<file path="config.mk">
export PLATFORM = ihp-sg13g2
export DESIGN_NAME = serial_subtractor_moore
export DESIGN_NICKNAME = d
export VERILOG_FILES = /design/src/rtl/serial_subtractor_moore.sv
export SDC_FILE = /design/constraint.sdc
export NUM_CORES = 1
export LEC_CHECK = 0
export ABC_AREA = 1
export BUFFER_PORTS_ARGS = -buffer_cell sg13g2_buf_1
export CORE_UTILIZATION = 40
export CTS_BUF_LIST = sg13g2_buf_4 sg13g2_buf_8
export CTS_CLUSTER_SIZE = 6
export DETAILED_ROUTE_END_ITERATION = 16
export GPL_TIMING_DRIVEN = 0
export PLACE_DENSITY = 0.71
export SETUP_SLACK_MARGIN = 0.5
export SLEW_MARGIN = 20
export SYNTH_ARGS = -nofsm -noshare
export SYNTH_HDL_FRONTEND = slang
export SYNTH_SLANG_ARGS = --single-unit
</file>
<file path="constraint.sdc">
create_clock -name clk -period 1.1 [get_ports clk]
set_input_delay 0.33 -clock clk [delete_from_list [all_inputs] [get_ports clk]]
set_output_delay 0.33 -clock clk [all_outputs]
set_load 0.01 [all_outputs]
</file>
<file path="src/rtl/serial_subtractor_moore.sv">
// Bit-serial two's-complement subtractor with a parallel valid/ready wrapper.
// Computes diff = a_in - b_in one bit per clock, LSB first. The running borrow
// is encoded in the FSM state (StB0 / StB1) rather than in a separate flop.
//
// Ports:
//   clk        - clock, all state updates on the rising edge
//   reset_n    - synchronous active-low reset
//   in_valid   - operands a_in/b_in presented
//   in_ready   - block can accept operands (idle only, low while in reset)
//   a_in       - minuend
//   b_in       - subtrahend
//   out_valid  - diff/borrow_out valid (done only)
//   out_ready  - consumer accepts result
//   diff       - a - b modulo 2^WIDTH
//   borrow_out - 1 when a < b (unsigned)
//   ser_a      - current serial minuend bit (0 when not shifting)
//   ser_b      - current serial subtrahend bit (0 when not shifting)
//   ser_d      - current serial difference bit (0 when not shifting)
module serial_subtractor_moore #(
  parameter int unsigned WIDTH = 8
) (
  input  logic             clk,
  input  logic             reset_n,
  input  logic             in_valid,
  output logic             in_ready,
  input  logic [WIDTH-1:0] a_in,
  input  logic [WIDTH-1:0] b_in,
  output logic             out_valid,
  input  logic             out_ready,
  output logic [WIDTH-1:0] diff,
  output logic             borrow_out,
  output logic             ser_a,
  output logic             ser_b,
  output logic             ser_d
);

  // At least one counter bit so WIDTH=1 still elaborates.
  localparam int unsigned CntW = (WIDTH > 1) ? $clog2(WIDTH) : 1;
  localparam logic [CntW-1:0] LastCnt = CntW'(WIDTH - 1);

  typedef enum logic [1:0] {
    StIdle,
    StB0,
    StB1,
    StDone
  } state_e;

  state_e state_q, state_d;

  logic [CntW-1:0]  cnt_q;
  logic [WIDTH-1:0] sreg_a_q;
  logic [WIDTH-1:0] sreg_b_q;
  logic [WIDTH-1:0] diff_q;
  logic             borrow_q;

  logic shifting;
  logic last_bit;
  logic load;
  logic bit_a;
  logic bit_b;
  logic bit_br;
  logic bit_d;
  logic borrow_nxt;

  // Full-subtractor cell on the current LSBs; borrow-in comes from the state.
  assign shifting   = (state_q == StB0) || (state_q == StB1);
  assign last_bit   = (cnt_q == LastCnt);
  assign load       = (state_q == StIdle) && in_valid;
  assign bit_a      = sreg_a_q[0];
  assign bit_b      = sreg_b_q[0];
  assign bit_br     = (state_q == StB1);
  assign bit_d      = bit_a ^ bit_b ^ bit_br;
  assign borrow_nxt = (~bit_a & bit_b) | (~(bit_a ^ bit_b) & bit_br);

  // State register
  always_ff @(posedge clk) begin
    if (!reset_n) begin
      state_q <= StIdle;
    end else begin
      state_q <= state_d;
    end
  end

  // Next-state logic
  always_comb begin
    state_d = state_q;
    unique case (state_q)
      StIdle: begin
        if (in_valid) state_d = StB0;
      end
      StB0, StB1: begin
        if (last_bit) begin
          state_d = StDone;
        end else begin
          state_d = borrow_nxt ? StB1 : StB0;
        end
      end
      StDone: begin
        if (out_ready) state_d = StIdle;
      end
      default: state_d = StIdle;
    endcase
  end

  // Shift registers, bit counter and result registers
  always_ff @(posedge clk) begin
    if (!reset_n) begin
      cnt_q    <= '0;
      sreg_a_q <= '0;
      sreg_b_q <= '0;
      diff_q   <= '0;
      borrow_q <= 1'b0;
    end else if (load) begin
      cnt_q    <= '0;
      sreg_a_q <= a_in;
      sreg_b_q <= b_in;
      diff_q   <= '0;
    end else if (shifting) begin
      cnt_q    <= cnt_q + 1'b1;
      sreg_a_q <= sreg_a_q >> 1;
      sreg_b_q <= sreg_b_q >> 1;
      // Result bits arrive LSB first, so each one enters at the MSB.
      diff_q   <= (diff_q >> 1) | (WIDTH'(bit_d) << (WIDTH - 1));
      if (last_bit) borrow_q <= borrow_nxt;
    end
  end

  // Outputs
  always_comb begin
    in_ready   = reset_n && (state_q == StIdle);
    out_valid  = (state_q == StDone);
    diff       = diff_q;
    borrow_out = borrow_q;
    ser_a      = 1'b0;
    ser_b      = 1'b0;
    ser_d      = 1'b0;
    if (shifting) begin
      ser_a = bit_a;
      ser_b = bit_b;
      ser_d = bit_d;
    end
  end

endmodule

</file>
==> results of run 1 <==
==> sequential cells by signal (all words and copies together) (netlist names) <==
register	flops
state_q	2
sreg_b_q	8
borrow_out	1
cnt_q	3
diff	8
sreg_a_q	8
==> logic make-up after synthesis <==
logic type      count (synthesis)  synth area share [%]
compound gates                 61                  21.2
xor+xnor                        3                  1.65
buf+inv                        25                  6.53
flops                          30                  55.6
other cells                     1                 0.275
simple gates                   49                  14.8
==> layout make-up <==
type | count | area (um^2) | share of cell area, %
clock inverters | 7 | 38.1 | 0.925
flip-flops and latches | 30 | 1480 | 36.0
clock buffers | 9 | 131 | 3.17
plain buffers | 9 | 167 | 4.05
inverters | 16 | 123 | 3.00
multi-input cells | 113 | 1110 | 26.9
repair buffers | 78 | 851 | 20.7
tie cells | 30 | 218 | 5.29
==> layer usage <==
layer / track usage, % / vias to the layer above
Metal1: - / 795
Metal2: 16.5 / 637
Metal3: 9.28 / 29
Metal4: 0.0699 / 0
Metal5: 0 / -
==> worst max-delay path, stage by stage, from the launching register on <==
cell	delay, ps
dfrbpq_2	210
inv_2	50
nor2_2	80
xnor2_1	110
nand2_2	70
inv_2	40
buf_8	70
==> through the flow <==
step                area [um^2]  hold WS (ps)  instances
floorplan                  3030           274        198
global placement           3260           285        230
detailed placement         3310           291        237
CTS                        3970           256        282
global route               4120           247        292
finish                     4120           263        292
==> final timing paths <==
path	slack, ps	cells past startpoint	end
max	-80	6	ser_d
min	260	3	sreg_a_q[0]
max reg2reg	-40	8	sreg_a_q[2]
min reg2reg	310	2	sreg_b_q[6]
==> layout by cell type (no fill, tap or decap), types with 10 or more instances in the layout <==
cell type  count
buf_4         10
dfrbpq_1      23
buf_8         14
o21ai_1       22
inv_1         15
nand2_1       15
tiehi         30
buf_2         20
buf_1         49
a21oi_1       28
==> power groups by stage <==
stage,registers (mW),logic (mW),clock network (mW)
floorplan,1.77,0.430,0
global placement,1.78,0.564,0
detailed placement,1.78,0.596,0
CTS,1.77,0.860,0.628
global route,1.78,1.03,0.674
finish,1.77,0.941,0.608
==> repair_timing <==
| item | in CTS | in global routing |
|---|---|---|
| gates resized for setup | 52 | 18 |
| hold endpoints to repair | 0 | 0 |
| setup endpoints to repair | 44 | 44 |
| setup buffers | 29 | 10 |
| pin swaps | 8 | 3 |
==> flow_summary.ini, run 1 <==
[pwr]
combPwrFrac_pct = 28.4
switchingPower_mw = 0.791
p_per_area_nw_per_um2 = 806
switching_share_pct = 23.8
power.share.sequential_pct = 53.3
power_mw = 3.32
leakagePower_nw = 171
p_int_mw = 2.53
pwr-share-clk_pct = 18.3
vdd_drop_max_v = 0.00691

[floorplan]
ios = 34
num_rows = 21
die_h_um = 116
well_tap_count = 0
start_util_pct = 41.3
die_w_um = 116
core_area_um2 = 6400
die-area_um2 = 13500

[global_route]
grt_max_degree = 9
antenna_found_initial = 0
gr-total-overflow = 0
globalRouteTotalUtil_pct = 6.23
grt_pass1_wl_um = 9190
first_global_vias = 1505

[clock_tree]
cts_tree = built
clock_latency_ps = 220
htree_num_levels = 3
clk_pin_slew_ps = 40
clock-root-buffer = buf_4
postCtsHoldBufs = 0
cts.sinks = 30
cts_buffers = 9
clockBufferDepth = 2

[worst_setup_path]
end_kind = output port
cp.arrival_ps = 850
cp.required_ps = 770
r2r-start = state_q[1]
cp-start-kind = flip-flop
crit_fanout = 3
worstSetupPathType = flip-flop to output port
startpoint = state_q[1]

[worst_hold_path]
worstHoldStart = reset_n
hp-class = input port to flip-flop

[drt]
viasPerCell = 5.00
maxUsedRoutingLayer = Metal4
firstDrtPassIters = 4
dr_wl_metal4_um = 215
wl_per_cell_um = 20.2
wl_metal3_um = 2480
drt.antenna.violating_nets = 0
drt-initial-drc-count = 42
finalWirelength_um = 5900
via_count = 1461
drc = 0
drt-metal2-wl_um = 3210

[cells_and_area]
areaGrowthSynthToFinish_pct = 55.9
layout.nets = 307
antenna_cells = 0
drive_gt1_share_pct = 30.5
fin_util_pct = 64.3
nFillCells = 337

[synthesis]
yosys.area.top_type_share_pct = 55.6
syn_inst = 169
synth_cell_types = 20
synth_common_cells = a21oi_1, dfrbpq_1, o21ai_1, nand2_1
yosysWarnings = 1
synth_top_cell_by_area = dfrbpq_1
yosys-top-cells-area = dfrbpq_1, a21oi_1, o21ai_1, nand2_1, nor2_1
ys_ff_latch = 30
synth_flop_cell = dfrbpq_1
synth_most_common_cell = a21oi_1
synth_seq_area_share_pct = 55.6
avgSynthCellArea_um2 = 15.6
synth_area_um2 = 2640

[timing]
setup_viol = 14
fin_crit_sh_pct = 107
worst_pin_slew_ps = 178
report.final.hold_viol_count = 0
tns_ps = -461
rsz0062_at_grt = true
relSlewSlack_pct = 92.9
finalCriticalPeriod_ps = 1180
drv_slew = 0
drv_fanout = 0
finalWorstSetupSlack_ps = -79.5
finalClockSkew_ps = 4.42
fmax_mhz = 848

[placed_design]
pre_cts_ws_ps = -263
dp_hpwl_um = 3870
gp_congestion = 0.489
numPortBuffers = 32

[status]
failed_checks = setup timing
status = finished with violations

[job]
drv_cap = 0
No activity file was read; power rests on OpenSTA's default activity.
==> run 2, diff against run 1 <==
--- a/config.mk
+++ b/config.mk
@@ -13,6 +13,7 @@
 export DETAILED_ROUTE_END_ITERATION = 16
 export GPL_TIMING_DRIVEN = 0
 export PLACE_DENSITY = 0.71
+export REMOVE_ABC_BUFFERS = 1
 export SETUP_SLACK_MARGIN = 0.5
 export SLEW_MARGIN = 20
 export SYNTH_ARGS = -nofsm -noshare
==> run 2 against run 1 <==
  * The flow still finishes with violations (setup timing)
  * Via count grew 2.0%
  * Critical path depth up 2
  * Sequential power hardly changed
  * Die area unchanged
  * Non-clock buffer count grew 6
  * Worst setup slack lost 130 ps
  * Cell area increased by 5.3%
  * Sequential cell count stayed put
  * Critical path type unchanged
  * Highest routed layer unchanged
==> flow_summary.ini, run 2 (synthesis results as in run 1) <==
[status]
status = finished with violations
failed_checks = setup timing

[global_route]
use_metal4_pct = 0
first_global_vias = 1495
busiest_layer = Metal2
globalRouteTotalUtil_pct = 6.26
grt_pass1_wl_um = 9350
grt_use_metal3_pct = 8.92
grt_max_degree = 9
antenna_found_initial = 0
grtUsagemetal2_pct = 17.2
gr-total-overflow = 0

[timing]
relSlewSlack_pct = 93.1
report.final.hold_viol_count = 0
finalCriticalPeriod_ps = 1310
finalWorstSetupSlack_ps = -213
finalClockSkew_ps = 4.53
rsz0062_at_grt = true
drv_fanout = 0
worst_pin_slew_ps = 172
fin_crit_sh_pct = 119
setup_viol = 21
drv_slew = 0
fmax_mhz = 762

[placed_design]
numPortBuffers = 33
pre_cts_ws_ps = -684
dp_cells = 235
dp_hpwl_um = 3760
gp_congestion = 0.479

[worst_setup_path]
crit_family = buffers and inverters
cp.arrival_ps = 980
r2r_setup_slack_ps = -190
r2r-start = state_q[0]
crit_path_top_delay_cell = dfrbpq_2
worstSetupPathType = flip-flop to output port
end_kind = output port
critPathBufInv = 6
cp.required_ps = 770
path_common_cell = buf_8
cp-start-kind = flip-flop
rr_endpoint = state_q[0]
crit_fanout = 3
critPathMaxStageDelay_ps = 210
worstPathCellList = xnor2_1 -> buf_2 -> buf_8 -> inv_8 -> buf_8 -> nand2_2 -> inv_2 -> buf_8
rr_worst_depth = 13

[clock_tree]
clock_latency_ps = 220
clockBufferDepth = 2
htree_num_levels = 3
clk_pin_slew_ps = 40
cts_buffers = 9
cts_tree = built
clock-root-buffer = buf_4
cts.sinks = 30

[worst_hold_path]
hold_end = sreg_a_q[2]
worstHoldStart = reset_n
whs_path_depth = 3
hp-class = input port to flip-flop

[pwr]
leakagePower_nw = 166
vdd_drop_max_v = 0.00425
p_per_area_nw_per_um2 = 819

[cells_and_area]
layout.nets = 313
areaGrowthSynthToFinish_pct = 64.1
finalNonFillerCells = 293
drive_gt1_share_pct = 29.7
antenna_cells = 0
final_common_cell = buf_1
mostFrequentLayoutCells = buf_1, tiehi, a21oi_1

[drt]
firstDrtPassIters = 4
wl_per_cell_um = 21.3
drt-initial-drc-count = 73
finalWirelength_um = 6250
viasPerCell = 5.09
drt.antenna.violating_nets = 0
drc = 0
via_count = 1490

[floorplan]
start_util_pct = 41.3
die_w_um = 116
ios = 34
die-area_um2 = 13500
well_tap_count = 0
num_rows = 21
die_h_um = 116
core_area_um2 = 6400

[job]
drv_cap = 0
==> run 2: changes by cell type in the layout (fill, tap and decap cells not counted), sizes merged <==
cell / delta
inv: -5
buf: +6
==> run 2: timing repair <==
| item | 4_1_cts | 5_1_grt |
|---|---|---|
| endpoints found under the hold margin | 0 | 0 |
| setup buffers | 38 | 9 |
| hold buffers | 0 | 0 |
| endpoints found under the setup margin | 44 | 44 |
| pin swaps | 6 | 15 |
| resized for setup | 83 | 34 |
==> run 2: power breakdown <==
group | switching (mW) | internal, mW | total [mW]
Clock | 0.267 | 0.304 | 0.571
Sequential | 0.0643 | 1.70 | 1.77
Combinational | 0.506 | 0.707 | 1.21
==> run 2: tightest hold or removal path, cell delays in order <==
cell     delay (ps)
buf_2            80
o21ai_1          40
a21oi_1          30
==> run 2: worst max path at each step <==
stage               start           to  cells after the start
2_1_floorplan    in_valid  sreg_a_q[1]                      5
3_3_place_gp     in_valid  sreg_a_q[3]                      6
3_5_place_dp     in_valid  sreg_a_q[0]                     11
4_1_cts        state_q[1]        ser_d                      8
5_1_grt        state_q[0]        ser_d                      8
6_report       state_q[0]        ser_d                      8
==> run 2: per-layer routing <==
layer / wire length [um] / part of all wire (%)
Metal2: 3700 / 59
Metal3: 2460 / 39
Metal4: 88 / 1.4
Metal5: 0 / 0
==> run 2: metrics by stage <==
| step | utilization (%) | hold slack, ps | instance area [um^2] | TNS (ps) | total power, mW |
|---|---|---|---|---|---|
| floorplan | - | 278 | 2770 | -3650 | 2.07 |
| global placement | 47.0 | 288 | 3010 | -16150 | 2.21 |
| detailed placement | 48.5 | 290 | 3100 | -11880 | 2.26 |
| CTS | 62.6 | 286 | 4010 | -2600 | 3.30 |
| global route | 67.7 | 289 | 4340 | -4960 | 3.71 |
| finish | 67.7 | 291 | 4340 | -3340 | 3.55 |
==> run 2: layout make-up <==
class,count,area (um^2)
Clock inverter,2,10.9
Multi-Input combinational cell,113,1110
Tie cell,30,218
Inverter,16,129
Clock buffer,9,131
Timing Repair Buffer,93,1260
Fill cell,314,2060
Sequential cell,30,1480
